==> src/rtl/riscv32i_sim_ctrl_pkg.sv <==
// Shared types and constants for the riscv32i simulation run controller:
// FSM state encoding, tohost word encoding and default snoop addresses.
package riscv32i_simctrl_pkg;

  typedef enum logic [2:0] {
    ST_HOLD,
    ST_RUN,
    ST_PASS,
    ST_FAIL,
    ST_TIMEOUT
  } sim_state_t;

  // A tohost word with bit 0 set ends the run; exactly 1 means pass.
  localparam int PASS_WORD       = 1;
  localparam int TOHOST_FAIL_BIT = 0;

  localparam logic [31:0] DEFAULT_TOHOST_ADDR  = 32'h0000_1000;
  localparam logic [31:0] DEFAULT_CONSOLE_ADDR = 32'h0000_1004;

endpackage

==> src/rtl/riscv32i_sim_ctrl_sat_counter.sv <==
// Saturating up-counter: clears on clr, advances on en, and stops at the
// value presented on max instead of wrapping.
module sat_counter #(
  parameter int WIDTH = 8
) (
  input  logic             clk,
  input  logic             clr,
  input  logic             en,
  input  logic [WIDTH-1:0] max,
  output logic [WIDTH-1:0] count
);

  logic [WIDTH-1:0] count_reg;

  always_ff @(posedge clk) begin
    if (clr) begin
      count_reg <= '0;
    end else if (en && (count_reg != max)) begin
      count_reg <= count_reg + 1'b1;
    end
  end

  assign count = count_reg;

endmodule

==> src/rtl/riscv32i_sim_ctrl.sv <==
// Run controller for the riscv32i core: holds core reset, counts run cycles,
// snoops tohost/console stores. Optional watchdog via SIMCTRL_WATCHDOG_EN.
module riscv32i_sim_ctrl
  import riscv32i_simctrl_pkg::*;
#(
  parameter int                ADDR_W         = 32,
  parameter int                DATA_W         = 32,
  parameter int                CNT_W          = 32,
  parameter int                RESET_CYCLES   = 4,
  parameter int                TIMEOUT_CYCLES = 50000,
  parameter logic [ADDR_W-1:0] TOHOST_ADDR    = ADDR_W'(DEFAULT_TOHOST_ADDR),
  parameter logic [ADDR_W-1:0] CONSOLE_ADDR   = ADDR_W'(DEFAULT_CONSOLE_ADDR)
) (
  input  logic              clk,
  input  logic              reset,
  input  logic              wr_en,
  input  logic [ADDR_W-1:0] wr_addr,
  input  logic [DATA_W-1:0] wr_data,
  output logic              core_reset,
  output logic              running,
  output logic              done,
  output logic              pass,
  output logic [DATA_W-2:0] fail_code,
  output logic              timeout,
  output logic [CNT_W-1:0]  cycle_count,
  output logic              con_valid,
  output logic [7:0]        con_data
);

  localparam int HOLD_W = $clog2(RESET_CYCLES + 1);
  localparam logic [HOLD_W-1:0] HOLD_LAST = HOLD_W'(RESET_CYCLES);

  sim_state_t        state_reg, state_next;
  logic [DATA_W-2:0] fail_code_reg, fail_code_next;
  logic              con_valid_reg, con_valid_next;
  logic [7:0]        con_data_reg, con_data_next;
  logic [HOLD_W-1:0] hold_count;
  logic              in_run, in_hold;
  logic              tohost_sel, console_sel, tohost_end;
  logic              cycle_en, watchdog_hit;

  assign in_run      = (state_reg == ST_RUN);
  assign in_hold     = (state_reg == ST_HOLD);
  assign tohost_sel  = wr_en && (wr_addr == TOHOST_ADDR);
  assign console_sel = wr_en && (wr_addr == CONSOLE_ADDR);
  assign tohost_end  = in_run && tohost_sel && wr_data[TOHOST_FAIL_BIT];

  // A terminating tohost store freezes the count at the value of that edge.
  assign cycle_en = in_run && !tohost_end;

  sat_counter #(.WIDTH(HOLD_W)) u_hold_cnt (
    .clk   (clk),
    .clr   (reset),
    .en    (in_hold),
    .max   (HOLD_LAST),
    .count (hold_count)
  );

  sat_counter #(.WIDTH(CNT_W)) u_cycle_cnt (
    .clk   (clk),
    .clr   (reset),
    .en    (cycle_en),
    .max   ({CNT_W{1'b1}}),
    .count (cycle_count)
  );

`ifdef SIMCTRL_WATCHDOG_EN
  assign watchdog_hit = (cycle_count == CNT_W'(TIMEOUT_CYCLES - 1));
  assign timeout      = (state_reg == ST_TIMEOUT);
`else
  assign watchdog_hit = 1'b0;
  assign timeout      = 1'b0;
`endif

  always_comb begin
    state_next     = state_reg;
    fail_code_next = fail_code_reg;
    con_valid_next = in_run && console_sel;
    con_data_next  = con_data_reg;
    if (con_valid_next) begin
      con_data_next = wr_data[7:0];
    end
    case (state_reg)
      ST_HOLD: begin
        if (hold_count == HOLD_LAST) begin
          state_next = ST_RUN;
        end
      end
      ST_RUN: begin
        // A tohost verdict on the watchdog edge takes priority.
        if (tohost_end) begin
          if (wr_data == DATA_W'(PASS_WORD)) begin
            state_next = ST_PASS;
          end else begin
            state_next     = ST_FAIL;
            fail_code_next = wr_data[DATA_W-1:1];
          end
        end else if (watchdog_hit) begin
          state_next = ST_TIMEOUT;
        end
      end
      default: state_next = state_reg;
    endcase
  end

  always_ff @(posedge clk) begin
    if (reset) begin
      state_reg     <= ST_HOLD;
      fail_code_reg <= '0;
      con_valid_reg <= 1'b0;
      con_data_reg  <= '0;
    end else begin
      state_reg     <= state_next;
      fail_code_reg <= fail_code_next;
      con_valid_reg <= con_valid_next;
      con_data_reg  <= con_data_next;
    end
  end

  assign core_reset = !in_run;
  assign running    = in_run;
  assign done       = !in_run && !in_hold;
  assign pass       = (state_reg == ST_PASS);
  assign fail_code  = fail_code_reg;
  assign con_valid  = con_valid_reg;
  assign con_data   = con_data_reg;

endmodule

==> config.mk <==
export PLATFORM = asap7
export DESIGN_NAME = riscv32i_sim_ctrl
export DESIGN_NICKNAME = d
export VERILOG_FILES = /design/src/rtl/riscv32i_sim_ctrl_pkg.sv /design/src/rtl/riscv32i_sim_ctrl_sat_counter.sv /design/src/rtl/riscv32i_sim_ctrl.sv
export SDC_FILE = /design/constraint.sdc
export NUM_CORES = 1
export LEC_CHECK = 0
export BUFFER_PORTS_ARGS = -buffer_cell BUFx2_ASAP7_75t_R
export CAP_MARGIN = 0
export CORE_MARGIN = 2
export CORE_UTILIZATION = 51
export CORNER = TC
export DETAILED_ROUTE_END_ITERATION = 8
export HOLD_SLACK_MARGIN = 2.0
export PLACE_DENSITY = 0.82
export SLEW_MARGIN = 40
export SYNTH_ARGS = -nofsm -noshare
export SYNTH_HDL_FRONTEND = slang
export SYNTH_SLANG_ARGS = --single-unit
==> constraint.sdc <==
# times in ps, capacitances in fF
create_clock -name clk -period 398 [get_ports clk]
set_input_delay 59.7 -clock clk [delete_from_list [all_inputs] [get_ports clk]]
set_output_delay 59.7 -clock clk [all_outputs]
set_load 10 [all_outputs]
==> impl_metrics.json, run 1 <==
{
  "setup_slack_ps": 18.6,
  "maxCapViolations": 0,
  "clkTransAtPathRegs_ps": 38,
  "wirelength_um": 1390,
  "cp_slowest_cell": "DFFHQNx1",
  "fin_crit_sh": 0.953,
  "hold_viol": 0,
  "syn_avg_cell_area_um2": 0.124,
  "critPathKind": "reg -> reg",
  "yosysWarnings": 1,
  "rows": 37,
  "vias_per_cell": 7.05,
  "final-seq-area_um2": 22.5,
  "endpoint": "u_cycle_cnt.count[30]",
  "final_cell_mix": "BUFx2, INVx1, DFFHQNx1",
  "syn_area_um2": 54.0,
  "tightest_slew_ps": 153,
  "syn_nets": 502,
  "clock-sinks": 77,
  "dp_slack_ps": 29.6,
  "startpoint": "u_cycle_cnt.count[0]",
  "cts_setup_buffers": 0,
  "initial_core_util": 0.529,
  "drcViolationCount": 0,
  "design_area_um2": 67.2,
  "whs_ps": 21.0,
  "num_antenna_cells": 0,
  "grt_usage": 0.0799,
  "grt_pass1_wl_um": 2160,
  "ctsResizeCount": 0,
  "fmax_ghz": 2.64,
  "fin_skew_ps": 6.22,
  "status": "completed",
  "final_common_cell": "BUFx2",
  "vias": 4580,
  "min_period_ps": 379,
  "fin_tns_setup_ps": 0,
  "clk_latency_ps": 65,
  "timing.rr.end": "u_cycle_cnt.count[30]",
  "path_cells": "OR5x1 -> OR3x1 -> OR3x1 -> OR5x1 -> OR4x1 -> OA211x2",
  "stdcell_count": 650,
  "cp_max_fo": 7,
  "nNetsFinal": 638,
  "rrSetupSlack_ps": 19,
  "die_y_um": 14.3,
  "dpl.hpwl_um": 1090,
  "timing.critical_path.buf_inv": 0,
  "drtAntennaViolNets": 0,
  "largest_reg_flops": 32,
  "syn2layout_area_growth_pct": 24.5,
  "drtPass1Iterations": 4,
  "leakagePower_nw": 64.4,
  "r2r_cells": 6,
  "core_area_um2": 102,
  "endpoint_kind": "flip-flop",
  "grt_remaining_overflow": 0,
  "hold_class": "in -> reg",
  "htreeDepth": 3,
  "grt_max_degree": 63,
  "synth.distinct_cells": 28,
  "postCtsHoldBufs": 0,
  "worstPathRequired_ps": 460,
  "cp_num_cells": 6,
  "finalWeightedCongestion": 0.553,
  "die_w_um": 14.3,
  "cts_root_buf": "BUFx2",
  "die-area_um2": 204,
  "maxSlewViolCount": 0,
  "peakVddDrop_mv": 2.94,
  "start_kind": "flip-flop",
  "fillerInstances": 561,
  "grt_pass1_vias": 4184,
  "cts_max_path_buffers": 2,
  "wl_per_cell_um": 2.14,
  "multiInputGateArea_um2": 25.9,
  "cp_top_family": "simple AND/OR/NAND/NOR gates",
  "slew_headroom": 0.521,
  "layout-drive-gt1-share": 0.417,
  "cts_tree": "built",
  "power_density_nw_per_um2": 6300,
  "drt_iter0_drc": 84,
  "rsz0062_at_grt": "no",
  "placed_area_um2": 65.3,
  "arrival_ps": 441,
  "ys_seq_elements": 77,
  "ys_seq_area_frac": 0.416,
  "r2r-start": "u_cycle_cnt.count[0]",
  "io_pins": 144,
  "port_buffers": 142,
  "dpl.cell_count": 634,
  "cpPeakStageDelay_ps": 77,
  "syn-instance-count": 435,
  "setup_violations": 0,
  "cts_made_buffers": 9
}
[cell families after synthesis]
group / share of synthesized area
AO/OA/AOI/OAI: 0.206
XOR/XNOR: 0.00297
buffers and inverters: 0.103
flip-flops: 0.416
other: 0.000811
AND/OR/NAND/NOR: 0.272
[layer usage]
layer	routed length (um)	global-route usage	vias to the layer above	part of all wire
M1	-	-	1758	-
M2	517	0.176	2387	0.37
M3	597	0.138	354	0.43
M4	184	0.0439	81	0.13
M5	92	0.0374	0	0.066
M6	0	0	0	0
M7	0	0	-	0
[area by class of cell]
cell class                 count  share of cell area
clock buffer                  15              0.0263
clock inverter                 1             0.00109
inverter                      85              0.0553
timing repair buffer         148               0.164
tap                           74              0.0321
multi-input combinational    249               0.386
tie                            1            0.000651
sequential                    77               0.334
[metrics by stage]
stage               power, W  utilization
floorplan           0.000261            -
global placement    0.000275        0.641
detailed placement  0.000276        0.641
CTS                 0.000425        0.659
global route        0.000434        0.659
finish              0.000423        0.659
[worst min-delay path by stage]
stage                    startpoint              endpoint  slack (ps)  depth (start not counted)
4_1_cts                 wr_data[11]         fail_code[10]          18                          2
6_report                 wr_data[9]          fail_code[8]          21                          2
3_5_place_dp   u_cycle_cnt.count[7]  u_cycle_cnt.count[7]          57                          1
3_3_place_gp   u_cycle_cnt.count[7]  u_cycle_cnt.count[7]          56                          1
5_1_grt                  wr_data[9]          fail_code[8]          12                          2
2_1_floorplan  u_cycle_cnt.count[7]  u_cycle_cnt.count[7]          54                          1
[worst register-to-register path: cells and delay by family, from the launching register on]
kind,cells,stage delay (ps)
simple gates,5,264
compound gates,1,36
flops,1,77
[power by group]
part,internal (W),total (W),switching [W]
logic,0.0000156,0.0000340,0.0000183
registers,0.000229,0.000231,0.00000205
clock network,0.0000788,0.000158,0.0000789
[cells in the mapped netlist]
master    number  share of area
AND2x2         8          0.013
AND3x1        16          0.026
AND4x1         3         0.0057
AND5x1         2         0.0043
AO21x1        18          0.029
AO221x1        1         0.0027
AOI211x1       6          0.019
AOI21x1        3         0.0065
AOI221x1       3          0.011
BUFx2         17          0.023
BUFx3          5         0.0081
BUFx6f         1         0.0027
DFFHQNx1      77           0.42
INVx1         85          0.069
NAND2x1       48          0.078
NAND3x1        2         0.0059
NOR2x1        14          0.023
NOR3x1         5          0.015
OA211x2       47           0.10
OA21x2        14          0.026
OA31x2         1         0.0041
OAI21x1        2         0.0043
OR2x2          5         0.0081
OR3x1         16          0.026
OR4x1         22          0.042
OR5x1         12          0.026
TIELOx1        1        0.00081
XNOR2x2        1         0.0030
No activity file was read; power rests on OpenSTA's default activity.
==> run 2: changes to the inputs <==
--- a/config.mk
+++ b/config.mk
@@ -7,8 +7,10 @@
 export LEC_CHECK = 0
 export BUFFER_PORTS_ARGS = -buffer_cell BUFx2_ASAP7_75t_R
 export CAP_MARGIN = 0
+export CELL_PAD_IN_SITES_DETAIL_PLACEMENT = 1
+export CELL_PAD_IN_SITES_GLOBAL_PLACEMENT = 2
 export CORE_MARGIN = 2
-export CORE_UTILIZATION = 51
+export CORE_UTILIZATION = 31
 export CORNER = TC
 export DETAILED_ROUTE_END_ITERATION = 8
 export HOLD_SLACK_MARGIN = 2.0
==> run 2 against run 1 <==
Against the previous run:
- sequential share of layout area is 0.59 points lower
- combinational power hardly changed
- clock power up 27%
- non-clock buffer count is the same
- global-route usage fell by 1.8 points
- register-to-register slack better by 6 ps
- total power up 10%
- hold slack improved by 4.6 ps
- die area grew 45%
- critical path type unchanged
==> impl_metrics.json, run 2 (same netlist as run 1, synthesis figures left out) <==
{
  "final_common_cell": "BUFx2",
  "cts_tree": "built",
  "r2r-start": "u_cycle_cnt.count[0]",
  "grt_remaining_overflow": 0,
  "fin_crit_sh": 0.939,
  "maxCapViolations": 0,
  "top_layer": "M5",
  "cts_made_buffers": 9,
  "largest_reg_flops": 32,
  "timing.rr.end": "u_cycle_cnt.count[30]",
  "multiInputGateArea_um2": 25.9,
  "rows": 48,
  "worstPathRequired_ps": 457,
  "num_antenna_cells": 0,
  "cp_slowest_cell": "DFFHQNx1",
  "cts_max_path_buffers": 2,
  "wl_per_cell_um": 2.31,
  "path_cells": "OR5x1 -> OR3x1 -> OR3x1 -> OR5x1 -> OR4x1 -> OA211x2",
  "cts_setup_buffers": 0,
  "dp_slack_ps": 27.5,
  "whs_path_depth": 2,
  "grt_usage": 0.0623,
  "syn2layout_area_growth_pct": 26.7,
  "core_area_um2": 170,
  "critPathKind": "reg -> reg",
  "hold_start": "wr_data[9]",
  "timing.critical_path.buf_inv": 0,
  "rsz0062_at_grt": "no",
  "leakagePower_nw": 65.3,
  "endpoint_kind": "flip-flop",
  "cp_num_cells": 6,
  "initial_core_util": 0.317,
  "startpoint": "u_cycle_cnt.count[0]",
  "io_pins": 144,
  "drt_iter0_drc": 93,
  "min_period_ps": 374,
  "final-seq-area_um2": 22.5,
  "grt_pass1_vias": 4350,
  "finalWeightedCongestion": 0.553,
  "fin_skew_ps": 4.88,
  "die_y_um": 17.2,
  "drtPass1Iterations": 3,
  "setup_violations": 0,
  "p_total_w": 0.000468,
  "final_cell_mix": "BUFx2, INVx1, DFFHQNx1",
  "htreeDepth": 3,
  "maxSlewViolCount": 0,
  "clk_latency_ps": 65,
  "status": "completed",
  "setup_slack_ps": 24.2,
  "die-area_um2": 296,
  "tightest_slew_ps": 110,
  "whs_ps": 25.6,
  "r2r_cells": 6,
  "slew_headroom": 0.657,
  "arrival_ps": 433,
  "vias_per_cell": 6.61,
  "cpPeakStageDelay_ps": 71,
  "dpl.hpwl_um": 1230,
  "ctsResizeCount": 0,
  "grt_max_degree": 63,
  "cp_max_fo": 7,
  "cp_top_family": "simple AND/OR/NAND/NOR gates",
  "cts_root_buf": "BUFx4",
  "peakVddDrop_mv": 2.65,
  "endpoint": "u_cycle_cnt.count[30]",
  "drcViolationCount": 0,
  "clkTransAtPathRegs_ps": 26,
  "m3_length_um": 669,
  "rrSetupSlack_ps": 24,
  "layout-drive-gt1-share": 0.418,
  "route.m4.wl_um": 139,
  "wirelength_m2_um": 640,
  "fillerInstances": 1095,
  "vias": 4439,
  "nNetsFinal": 638,
  "drtAntennaViolNets": 0,
  "hold_viol": 0,
  "grt_pass1_wl_um": 2370,
  "fin_tns_setup_ps": 0,
  "wirelength_um": 1550,
  "postCtsHoldBufs": 0,
  "start_kind": "flip-flop",
  "die_w_um": 17.2,
  "power_density_nw_per_um2": 6840,
  "clock-sinks": 77,
  "fmax_ghz": 2.68,
  "port_buffers": 142,
  "hold_class": "in -> reg"
}
==> run 2: cell count changes in the layout (fill, tap and decap cells not counted), sizes merged <==
cell / delta
BUF: -1
INV: +1
==> run 2: final cells by class <==
type / instances / area share
clock buffer: 14 / 0.0333
clock inverter: 2 / 0.00256
inverter: 85 / 0.0546
multi-input combinational: 249 / 0.379
sequential: 77 / 0.328
tap: 96 / 0.0409
tie: 1 / 0.000640
timing repair buffer: 148 / 0.161
==> run 2: metal layers <==
layer | vias to the layer above | GRT usage
M6 | 0 | 0
M7 | - | 0
M3 | 255 | 0.109
M4 | 84 | 0.0276
M2 | 2342 | 0.139
M1 | 1758 | -
M5 | 0 | 0.0312
==> run 2: report_power, final <==
part	internal [W]	switching [W]	total [W]
clock network	0.000116	0.0000849	0.000201
logic	0.0000156	0.0000186	0.0000342
registers	0.000230	0.00000205	0.000232
==> run 2: through the flow <==
step | instances | util | area [um2]
final | 672 | 0.402 | 68.4
after global routing | 672 | 0.402 | 68.4
after CTS | 672 | 0.402 | 68.4
after detailed placement | 656 | 0.388 | 65.9
after global placement | 656 | 0.388 | 65.9
after floorplan | 435 | - | 54.0
==> run 2: worst reg2reg max path: stages (launching register included) <==
cell	delay, ps
DFFHQNx1	71
OR5x1	53
OR3x1	59
OR3x1	52
OR5x1	59
OR4x1	40
OA211x2	36
==> run 2: how the worst min path moves through the flow <==
stage	end	slack, ps
3_5_place_dp	u_cycle_cnt.count[7]	57
6_report	fail_code[8]	26
4_1_cts	fail_code[8]	22
3_3_place_gp	u_cycle_cnt.count[7]	56
5_1_grt	fail_code[7]	20
2_1_floorplan	u_cycle_cnt.count[7]	54
==> run 3: changes to the inputs <==
==> constraint.sdc (replaced) <==
# times in ps, capacitances in fF
create_clock -name clk -period 398 [get_ports clk]
set_input_delay 0 -clock clk [delete_from_list [all_inputs] [get_ports clk]]
set_output_delay 0 -clock clk [all_outputs]
set_load 10 [all_outputs]
==> run 3 against run 2 <==
Against the previous run:
- core utilization up 4.1 points
- design area is 10% higher
- hold slack got worse by 22 ps
- cell count increased by 15%
- sequential share of layout area down 3.0 points
- largest cell class unchanged
- first-iteration DRC count rose by 12%
- combinational power grew 38%
- critical path type unchanged
- critical endpoint unchanged
- total power decreased by 0.15%
- critical path depth unchanged
- sequential cell count unchanged
- routed wire length is 11% higher
- die area unchanged
==> impl_metrics.json, run 3 (same netlist as run 1, synthesis figures left out) <==
{
  "grtUsagem3": 0.132,
  "initial_core_util": 0.317,
  "multiInputGateArea_um2": 25.9,
  "rows": 48,
  "fin_crit_sh": 0.949,
  "fin_tns_setup_ps": 0,
  "wirelength_m2_um": 684,
  "final_common_cell": "BUFx2",
  "hold_class": "in -> reg",
  "start_kind": "flip-flop",
  "grt_remaining_overflow": 0,
  "cts_made_buffers": 9,
  "critPathKind": "reg -> reg",
  "cp_max_fo": 7,
  "htreeDepth": 3,
  "wirelength_um": 1730,
  "startpoint": "u_cycle_cnt.count[0]",
  "clk_latency_ps": 65,
  "arrival_ps": 436,
  "cp_slowest_cell": "DFFHQNx1",
  "cts_max_path_buffers": 2,
  "cellInternalPower_w": 0.000362,
  "swShare": 0.225,
  "drtAntennaViolNets": 0,
  "route.m4.wl_um": 157,
  "grt_usage": 0.0706,
  "final-seq-area_um2": 22.5,
  "grt_pass1_vias": 4972,
  "power.switching_w": 0.000105,
  "endpoint_kind": "flip-flop",
  "rsz0062_at_grt": "no",
  "peakVddDrop_mv": 2.61,
  "slew_headroom": 0.550,
  "cp_top_family": "simple AND/OR/NAND/NOR gates",
  "fin_skew_ps": 5.97,
  "p_total_w": 0.000467,
  "die-area_um2": 296,
  "drtPass1Iterations": 4,
  "worstPathRequired_ps": 456,
  "grt_pass1_wl_um": 2700,
  "design_area_um2": 75.4,
  "cts_tree": "built",
  "maxSlewViolCount": 0,
  "leakagePower_nw": 73.4,
  "drcViolationCount": 0,
  "core_area_um2": 170,
  "grt_max_degree": 63,
  "layout-drive-gt1-share": 0.504,
  "num_antenna_cells": 0,
  "maxCapViolations": 0,
  "io_pins": 144,
  "tightest_slew_ps": 144,
  "hold_start": "wr_data[2]",
  "power.clock.fraction": 0.402,
  "largest_reg_flops": 32,
  "grt-busiest-layer": "M2",
  "die_w_um": 17.2,
  "m4_usage": 0.0283,
  "m3_length_um": 776,
  "min_period_ps": 378,
  "clkTransAtPathRegs_ps": 24,
  "sequentialPowerShare": 0.497,
  "cts_root_buf": "BUFx4",
  "status": "completed",
  "vias_per_cell": 6.38,
  "hold_viol": 0,
  "setup_violations": 0,
  "nNetsFinal": 738,
  "path_cells": "OR5x1 -> OR3x1 -> OR3x1 -> OR5x1 -> OR4x1 -> OA211x2",
  "r2r-start": "u_cycle_cnt.count[0]",
  "setup_slack_ps": 20.3,
  "syn2layout_area_growth_pct": 39.7,
  "fmax_ghz": 2.65,
  "timing.critical_path.buf_inv": 0,
  "wl_per_cell_um": 2.24,
  "clock-sinks": 77,
  "dp_slack_ps": 25.2,
  "port_buffers": 142,
  "power_density_nw_per_um2": 6190,
  "drt_iter0_drc": 104,
  "pwr-share-comb": 0.101,
  "die_y_um": 17.2,
  "placed_area_um2": 65.9,
  "dpl.hpwl_um": 1230,
  "finalWeightedCongestion": 0.555,
  "cpPeakStageDelay_ps": 72,
  "vias": 4920,
  "use_m2": 0.152,
  "final_cell_mix": "BUFx2, INVx1, DFFHQNx1",
  "fillerInstances": 1202
}
## run 3: cell types whose count changed in the layout (fill, tap and decap cells not counted), sizes merged
cell / change
INV: -1
BUF: +100
## run 3: per-stage QoR
step / utilization / cells / hold WS (ps)
2_1_floorplan: - / 435 / 19.4
3_3_place_gp: 0.387 / 656 / 37.2
3_5_place_dp: 0.387 / 656 / 37.4
4_1_cts: 0.442 / 768 / 2.16
5_1_grt: 0.443 / 771 / 2.02
6_report: 0.443 / 771 / 3.92
## run 3: final cells by class
cell class                      instances  area share
Multi-Input combinational cell        249       0.344
Tap cell                               96      0.0371
Clock buffer                           14      0.0284
Clock inverter                          1    0.000967
Inverter                               85      0.0495
Sequential cell                        77       0.298
Timing Repair Buffer                  248       0.242
Tie cell                                1    0.000580
## run 3: worst paths after layout
check | slack, ps | endpoint | depth (start not counted)
max reg2reg | 20 | u_cycle_cnt.count[30] | 6
min | 4 | con_data[2] | 4
min reg2reg | 55 | u_cycle_cnt.count[7] | 1
max | 20 | u_cycle_cnt.count[30] | 6
## run 3: power by group through the flow
stage	logic [W]	clock network [W]	registers, W
CTS	0.0000466	0.000190	0.000232
finish	0.0000473	0.000188	0.000232
global placement	0.0000344	0	0.000242
global route	0.0000497	0.000197	0.000232
detailed placement	0.0000345	0	0.000242
floorplan	0.0000196	0	0.000242
## run 3: layer usage
metal | vias to the layer above | part of all wire
M7 | - | 0
M6 | 0 | 0
M5 | 0 | 0.064
M4 | 87 | 0.091
M3 | 277 | 0.45
M2 | 2599 | 0.40
M1 | 1957 | -
## run 3: repair_timing
item / 4_1_cts / 5_1_grt
setup endpoints to repair: 0 / 0
endpoints found under the hold margin: 53 / 4
resized for setup: 0 / 0
setup buffers: 0 / 0
hold buffers: 97 / 3
## run 3: tightest hold or removal path, stage by stage
cell and delay (ps):
BUFx2 15, BUFx2 18, BUFx2 19, OA211x2 30
